$ cat config.mk
export PLATFORM = asap7
export DESIGN_NAME = encoder_scheduler_flat
export DESIGN_NICKNAME = d
export VERILOG_FILES = /design/src/rtl/encoder_scheduler_if.sv /design/src/rtl/encoder_scheduler.sv /design/src/flat_wrapper.sv
export SDC_FILE = /design/constraint.sdc
export NUM_CORES = 1
export LEC_CHECK = 0
export BUFFER_PORTS_ARGS = -buffer_cell BUFx2_ASAP7_75t_R
export CORE_MARGIN = 1.5
export CORE_UTILIZATION = 45
export CORNER = TC
export CTS_BUF_LIST = BUFx8_ASAP7_75t_R BUFx16f_ASAP7_75t_R
export DETAILED_ROUTE_END_ITERATION = 10
export MAX_ROUTING_LAYER = M5
export PLACE_DENSITY = 0.73
export SLEW_MARGIN = 40
export SYNTH_ARGS = -nofsm -noshare
export SYNTH_HDL_FRONTEND = slang
export SYNTH_SLANG_ARGS = --single-unit
$ cat constraint.sdc
# times in ps, capacitances in fF
create_clock -name clk -period 263 [get_ports clk]
set_input_delay 26.3 -clock clk [delete_from_list [all_inputs] [get_ports clk]]
set_output_delay 26.3 -clock clk [all_outputs]
set_load 0.5 [all_outputs]
$ cat src/rtl/encoder_scheduler_if.sv
// encoder_scheduler_if: command, stage-handshake and status bundle for the
// encoder round scheduler. The master side is the glue/stage-controller side
// that issues start/abort and returns stage_done pulses; the slave side is the
// scheduler itself.
interface encoder_scheduler_if #(
    parameter int NUM_STAGES = 5,
    parameter int NUM_ROUNDS = 24
);
    localparam int STAGE_W = (NUM_STAGES > 1) ? $clog2(NUM_STAGES) : 1;
    localparam int ROUND_W = (NUM_ROUNDS > 1) ? $clog2(NUM_ROUNDS) : 1;

    logic                  start;
    logic                  abort;
    logic [NUM_STAGES-1:0] stage_done;
    logic                  load_en;
    logic                  store_en;
    logic [NUM_STAGES-1:0] stage_start;
    logic [STAGE_W-1:0]    stage_idx;
    logic [ROUND_W-1:0]    round_idx;
    logic                  busy;
    logic                  done;
    logic                  error;

    modport master (
        output start, abort, stage_done,
        input  load_en, store_en, stage_start, stage_idx, round_idx,
               busy, done, error
    );

    modport slave (
        input  start, abort, stage_done,
        output load_en, store_en, stage_start, stage_idx, round_idx,
               busy, done, error
    );
endinterface

$ cat src/rtl/encoder_scheduler.sv
// encoder_scheduler: top-level round sequencer for the matrix encoder.
// Loads the state, runs NUM_STAGES stage controllers in fixed order for
// NUM_ROUNDS rounds (start pulse out, done pulse back), then stores the state.
// Outputs are Moore-decoded from the state and the registered counters.
// Optional feature macro: SCHED_TIMEOUT_EN adds a per-stage WAIT watchdog
// (STAGE_TIMEOUT cycles) that moves the sequencer into a sticky ERROR state.
module encoder_scheduler #(
    parameter int NUM_STAGES    = 5,
    parameter int NUM_ROUNDS    = 24,
    parameter int STAGE_TIMEOUT = 4096
) (
    input logic                clk,
    input logic                rst,
    encoder_scheduler_if.slave bus
);
    localparam int STAGE_W = (NUM_STAGES > 1) ? $clog2(NUM_STAGES) : 1;
    localparam int ROUND_W = (NUM_ROUNDS > 1) ? $clog2(NUM_ROUNDS) : 1;
    localparam logic [STAGE_W-1:0] LAST_STAGE = STAGE_W'(NUM_STAGES - 1);
    localparam logic [ROUND_W-1:0] LAST_ROUND = ROUND_W'(NUM_ROUNDS - 1);

    typedef enum logic [2:0] {
        IDLE  = 3'd0,
        LOAD  = 3'd1,
        ISSUE = 3'd2,
        WAIT  = 3'd3,
        STORE = 3'd4,
        DONE  = 3'd5,
        ERROR = 3'd6
    } state_t;

    state_t             state_q, state_d;
    logic [STAGE_W-1:0] stage_q, stage_d;
    logic [ROUND_W-1:0] round_q, round_d;
    logic               sel_done;

`ifdef SCHED_TIMEOUT_EN
    localparam int WD_W = $clog2(STAGE_TIMEOUT + 1);
    localparam logic [WD_W-1:0] WD_LIMIT = WD_W'(STAGE_TIMEOUT);
    logic [WD_W-1:0] wd_q, wd_d;
`else
    // Without the watchdog the timeout has no meaning; keep it referenced so
    // the parameter list stays identical across both builds.
    logic unused_timeout;
    assign unused_timeout = (STAGE_TIMEOUT == 0);
`endif

    // Only the done bit of the stage currently being waited on matters.
    assign sel_done = bus.stage_done[stage_q];

    // State and counter registers; reset returns to IDLE with counters at 0.
    always_ff @(posedge clk or negedge rst) begin
        if (!rst) begin
            state_q <= IDLE;
            stage_q <= '0;
            round_q <= '0;
`ifdef SCHED_TIMEOUT_EN
            wd_q    <= '0;
`endif
        end else begin
            state_q <= state_d;
            stage_q <= stage_d;
            round_q <= round_d;
`ifdef SCHED_TIMEOUT_EN
            wd_q    <= wd_d;
`endif
        end
    end

    // Next-state and counter update; abort outside IDLE overrides everything.
    always_comb begin
        state_d = state_q;
        stage_d = stage_q;
        round_d = round_q;
`ifdef SCHED_TIMEOUT_EN
        wd_d    = wd_q;
`endif
        case (state_q)
`ifdef SCHED_TIMEOUT_EN
            IDLE: begin
`else
            IDLE, ERROR: begin
`endif
                stage_d = '0;
                round_d = '0;
`ifdef SCHED_TIMEOUT_EN
                wd_d    = '0;
`endif
                if (bus.start) state_d = LOAD;
            end
            LOAD:  state_d = ISSUE;
            ISSUE: begin
`ifdef SCHED_TIMEOUT_EN
                wd_d    = '0;
`endif
                state_d = WAIT;
            end
            WAIT: begin
`ifdef SCHED_TIMEOUT_EN
                wd_d = wd_q + 1'b1;
`endif
                if (sel_done) begin
                    if (stage_q != LAST_STAGE) begin
                        stage_d = stage_q + 1'b1;
                        state_d = ISSUE;
                    end else if (round_q != LAST_ROUND) begin
                        stage_d = '0;
                        round_d = round_q + 1'b1;
                        state_d = ISSUE;
                    end else begin
                        state_d = STORE;
                    end
                end
`ifdef SCHED_TIMEOUT_EN
                else if ((wd_q + 1'b1) >= WD_LIMIT) begin
                    state_d = ERROR;
                end
`endif
            end
            STORE: state_d = DONE;
            DONE:  state_d = IDLE;
`ifdef SCHED_TIMEOUT_EN
            ERROR: state_d = ERROR;
`endif
            default: state_d = IDLE;
        endcase

        if (bus.abort && (state_q != IDLE)) begin
            state_d = IDLE;
            stage_d = '0;
            round_d = '0;
`ifdef SCHED_TIMEOUT_EN
            wd_d    = '0;
`endif
        end
    end

    // Moore output decode from the present state and registered counters.
    always_comb begin
        bus.load_en     = (state_q == LOAD);
        bus.store_en    = (state_q == STORE);
        bus.done        = (state_q == DONE);
        bus.stage_idx   = stage_q;
        bus.round_idx   = round_q;
        bus.stage_start = '0;
        if (state_q == ISSUE) bus.stage_start[stage_q] = 1'b1;
`ifdef SCHED_TIMEOUT_EN
        bus.busy        = (state_q != IDLE);
        bus.error       = (state_q == ERROR);
`else
        bus.busy        = (state_q != IDLE) && (state_q != ERROR);
        bus.error       = 1'b0;
`endif
    end
endmodule

$ cat src/flat_wrapper.sv
// flat-port wrapper written by rule: the top's interface ports become plain ports
module encoder_scheduler_flat 
#(
    parameter int NUM_STAGES    = 5,
    parameter int NUM_ROUNDS    = 24,
    parameter int STAGE_TIMEOUT = 4096
)
  (clk, rst, bus_start, bus_abort, bus_stage_done, bus_load_en, bus_store_en, bus_stage_start, bus_stage_idx, bus_round_idx, bus_busy, bus_done, bus_error);
  encoder_scheduler_if #(.NUM_STAGES(NUM_STAGES), .NUM_ROUNDS(NUM_ROUNDS)) bus_i ();
  input logic clk;
  input logic rst;
  input wire logic [$bits(bus_i.start)-1:0] bus_start;
  input wire logic [$bits(bus_i.abort)-1:0] bus_abort;
  input wire logic [$bits(bus_i.stage_done)-1:0] bus_stage_done;
  output wire logic [$bits(bus_i.load_en)-1:0] bus_load_en;
  output wire logic [$bits(bus_i.store_en)-1:0] bus_store_en;
  output wire logic [$bits(bus_i.stage_start)-1:0] bus_stage_start;
  output wire logic [$bits(bus_i.stage_idx)-1:0] bus_stage_idx;
  output wire logic [$bits(bus_i.round_idx)-1:0] bus_round_idx;
  output wire logic [$bits(bus_i.busy)-1:0] bus_busy;
  output wire logic [$bits(bus_i.done)-1:0] bus_done;
  output wire logic [$bits(bus_i.error)-1:0] bus_error;
  assign bus_i.start = bus_start;
  assign bus_i.abort = bus_abort;
  assign bus_i.stage_done = bus_stage_done;
  assign bus_load_en = bus_i.load_en;
  assign bus_store_en = bus_i.store_en;
  assign bus_stage_start = bus_i.stage_start;
  assign bus_stage_idx = bus_i.stage_idx;
  assign bus_round_idx = bus_i.round_idx;
  assign bus_busy = bus_i.busy;
  assign bus_done = bus_i.done;
  assign bus_error = bus_i.error;
  encoder_scheduler #(.NUM_STAGES(NUM_STAGES), .NUM_ROUNDS(NUM_ROUNDS), .STAGE_TIMEOUT(STAGE_TIMEOUT)) u_core (.clk(clk), .rst(rst), .bus(bus_i));
endmodule
-- Word-level counts from Yosys, hierarchy flattened
Cells that the tools add are included.
- bits in registers: 11
- input bits: 9
- output and inout bits: 18
- logic and storage cells: 52
- add/subtract/negate cells: 2
- magnitude comparators: 2
- equal/unequal tests: 14
- mux-type cells: 21
- reduce and logical (&&, ||, !) cells: 10
- operators with widths (cell ; count):
    $mux 3 ; 9
    $mux 5 ; 5
    $pmux 3 s5 ; 1
    $pmux 5 s2 ; 1
    $eq 3x3->1 const B ; 3
    $ne 3x3->1 const B ; 3
    $eq 3x2->1 const B ; 2
    $ne 3x1->1 const B ; 2
    $pmux 3 s2 ; 1
    $reduce_bool 3->1 ; 2
    $add 5x1->5 const B ; 1
    $ne 5x5->1 const B ; 1
    $lt 3x4->1 const B ; 1
    $ne 4x1->1 const B ; 1
    $reduce_and 4->1 ; 1
    $add 3x1->3 const B ; 1
    $bmux 1 s3 ; 1
    $demux 1 s3 ; 1
    $eq 3x1->1 const B ; 1
    $ge 3x1->1 const B ; 1
    $logic_and 1x1->1 ; 3
    $logic_not 3->1 ; 1
    $ne 3x2->1 const B ; 1
    $reduce_and 3->1 ; 1
    3 further kinds ; 4

-- Logic depth before layout (Yosys ltp)
- word-level depth: 6
- mapped depth: 8
- depth with buffers taken out: 6

-- Worst setup path before layout
Ideal clock, no wire load.
- path type: register -> register
- start: reg u_core.state_q[2]
- end: reg u_core.round_q[1], in the netlist u_core.bus.round_idx[1]
- library setup time: 19.6 ps
- arrival: 278.7 ps
- required time: 243.4 ps
- path slack: -35.3 ps
- cell stages (with the launch flop): 9
- cell sequence: DFFASRHQNx1 -> INVx4 -> OR4x1 -> BUFx6f -> AO21x2 -> OA211x2 -> BUFx6f -> AOI21x1 -> OA211x2
- cells in the longest elaborated chain, start to end: 4
- ends and longest elaborated chain (what ; line ; text):
    start: declaration ; encoder_scheduler.sv:31 ; state_t state_q, state_d;
    start signal: assignment ; encoder_scheduler.sv:60 ; state_q <= state_d;
    $eq 3x3->1, or another cell as far along ; encoder_scheduler.sv:77 ; case (state_q)
    $reduce_or 2->1 / $logic_and 1x1->1 (equally long branches) ; encoder_scheduler.sv:77, encoder_scheduler.sv:127 ;
    $pmux 5 s2, or another cell as far along ; encoder_scheduler.sv:77 ;
    $mux 5 / $reduce_and 4->1 (equally long branches) ; n/a ;
    end signal: assignment ; encoder_scheduler.sv:62 ; round_q <= round_d;
    end: declaration ; encoder_scheduler.sv:33 ; logic [ROUND_W-1:0] round_q, round_d;
Parallel ways exist; a longest one is shown, timed or not.
A chain may end at the register's enable or synchronous reset.

-- Worst setup path in the final report
Ends and elaborated chain as after synthesis.

==> run metrics <==
outcome finished, violations left; failing checks setup timing; Pwr per Cell Area 18200 mW/mm²; Final period util 1.08; VDD IR max 0.00687 V; Initial Utilization 0.473; Warnings, synthesis 1; Clk pwr share 0.162; top sig layer M5; hpwl dp 258 µm; hold crit path type in2async; Sink Count 11; Setup TNS -138 ps; internal power 0.222 mW; syn_area_per_cell 0.119 µm²; first-pass GRT wire length 547 µm; WL final 329 µm; Vias 1235; Main synth FF type DFFASRHQNx1; CP required 289 ps; Setup Viol. Count Final 13; critical path data arrival time 309 ps; total grt overflow 0; Net Switching 0.133 mW; I/O Buffers 25; sequential fraction of the synthesis area 0.322; ANT cells 0; Reg2Reg Capture Point u_core.bus.round_idx[1]$_DFFE_PN0P_; Reg2Reg Depth 7; mapped cell area 13.0 µm²; die area 70.0 µm²; register-to-register setup slack -20 ps; vias per cell 5.83; M3 Routed Length 174 µm; commonest non-fill, non-tap cells in the layout 33 x BUFx3, 22 x BUFx2, 12 x INVx1, 12 x AND3x1; Netlist cell types 27; Final WS setup -19.9 ps; Placed Instance Area 17.7 µm²; crit path max fanout 7; detailed router's first-iteration violation count 2; clock slew at reported path FFs 12 ps; core footprint 27.4 µm²; GP Congestion 0.581; IO Pins 27; Placed Cells 199; Total GRT Usage 0.0792; Clock Tree Root BUFx8; CTS tree built; Core Util, Final 0.713; residual DRC count 0; Worst-Margin Slew 58.5 ps; largest net degree at the start of global routing 12; maximum buffer depth of the clock tree 2; RSZ-0062 raised after global routing true; Die Y 8.37 µm; critical path type reg2reg; critical path startpoint category flop; final setup skew 1.27 ps; fin crit period 283 ps; register share of total power 0.178; wire per inst 1.55 µm; Final Hold Viols 0; htree depth 1; WL M4 24 µm; standard-cell rows 19; Worst setup EP type flop; WHS 0.407 ps; Syn-to-layout area delta 50.8%; total power draw 0.356 mW; Logic pwr share 0.660; chip width 8.37 µm; DRT M2 WL 103 µm; r2r startpoint u_core.state_q[2]$_DFFE_PN0P_; vias in the first global route 1286; drt first pass iters 2; Post-Syn Instances 109; Async SR Flop Fraction 1.00; Sw Ratio 0.375; Slew headroom 0.817; layout cell share with drive strength beyond 1 0.523; ANT nets after route 0; Max Cap Violations 0; pre-CTS setup slack -22.7 ps; clock latency on the worst-skew pair 43 ps; max-slew violation count 0; design area 19.6 µm²; Post-Layout Cell Count 212; Seq cells post-synth 11; leakage 18.8 nW; nets@finish 184; CTS buffer count 3; commonest non-fill, non-tap cell in the layout BUFx3; fmax 3.54 GHz
-- power by group through the flow --
stage	Combinational, mW	Sequential, mW	Clock [mW]
floorplan	0.149	0.0618	0
global placement	0.197	0.0646	0
detailed placement	0.199	0.0650	0
CTS	0.227	0.0631	0.0575
global route	0.244	0.0643	0.0597
finish	0.235	0.0633	0.0576
-- cell type report --
class                      instances  area (µm²)
timing repair buffer              57        4.78
tap                               38        1.11
sequential                        11        4.17
fill                             151        7.87
inverter                          17       0.875
multi-input combinational         73        7.52
tie                               12       0.525
clock buffer                       3       0.525
clock inverter                     1      0.0437
-- worst max path at each step --
stage	slack [ps]	start	endpoint	depth (start not counted)
floorplan	-34	u_core.state_q[2]$_DFFE_PN0P_	u_core.bus.round_idx[1]$_DFFE_PN0P_	8
global placement	-19	u_core.state_q[2]$_DFFE_PN0P_	u_core.bus.round_idx[0]$_DFFE_PN0P_	6
detailed placement	-23	u_core.state_q[2]$_DFFE_PN0P_	u_core.bus.round_idx[0]$_DFFE_PN0P_	6
CTS	-17	u_core.state_q[2]$_DFFE_PN0P_	u_core.bus.round_idx[1]$_DFFE_PN0P_	7
global route	-25	u_core.state_q[2]$_DFFE_PN0P_	u_core.bus.round_idx[1]$_DFFE_PN0P_	7
finish	-20	u_core.state_q[2]$_DFFE_PN0P_	u_core.bus.round_idx[1]$_DFFE_PN0P_	7
-- state kept, by name, summed over array words and instances (netlist names) --
register              cells
u_core.bus.stage_idx      3
u_core.bus.round_idx      5
u_core.state_q            3
-- logic make-up after synthesis --
logic type / count (synthesis) / synth area share
AOI/OAI and AO/OA: 31 / 0.270
DFF: 11 / 0.322
other: 2 / 0.00675
buffers and inverters: 23 / 0.114
and+or+nand+nor: 42 / 0.288
-- timing repair --
| action | 4_1_cts | 5_1_grt |
|---|---|---|
| setup buffers | 7 | 1 |
| hold buffers | 1 | 0 |
| pin swaps | 9 | 3 |
| endpoints found under the hold margin | 11 | 0 |
| resized for setup | 9 | 5 |
| setup endpoints to repair | 15 | 16 |
-- synth_stat cells, types with 2 or more instances --
library cell  number  area share
OAI22x1            4       0.045
OAI21x1            2       0.018
AND3x1            14       0.094
INVx1             14       0.047
AO21x1             6       0.040
INVx2              2      0.0090
OR3x1              7       0.047
BUFx6f             2       0.022
AND4x1             2       0.016
OR4x1              2       0.016
OA21x2             8       0.063
OA211x2            4       0.036
NOR2x1             4       0.027
AND2x2            10       0.067
DFFASRHQNx1       11        0.32
NAND2x1            3       0.020
BUFx3              2       0.013
AOI21x1            3       0.027
-- routing by layer --
metal / GRT usage / vias to the layer above
M1: - / 491
M2: 0.105 / 644
M3: 0.140 / 69
M4: 0.0238 / 31
M5: 0.0242 / 0
M6: - / 0
M7: - / -
-- critical path, stage by stage, from the launching register on --
cell	delay, ps
DFFASRHQNx1	77
BUFx3	29
NOR2x1	10
OA21x2	25
OR3x1	31
OA211x2	48
AOI21x1	17
OA211x2	28
Note: power is estimated with default switching activity, not from simulation.
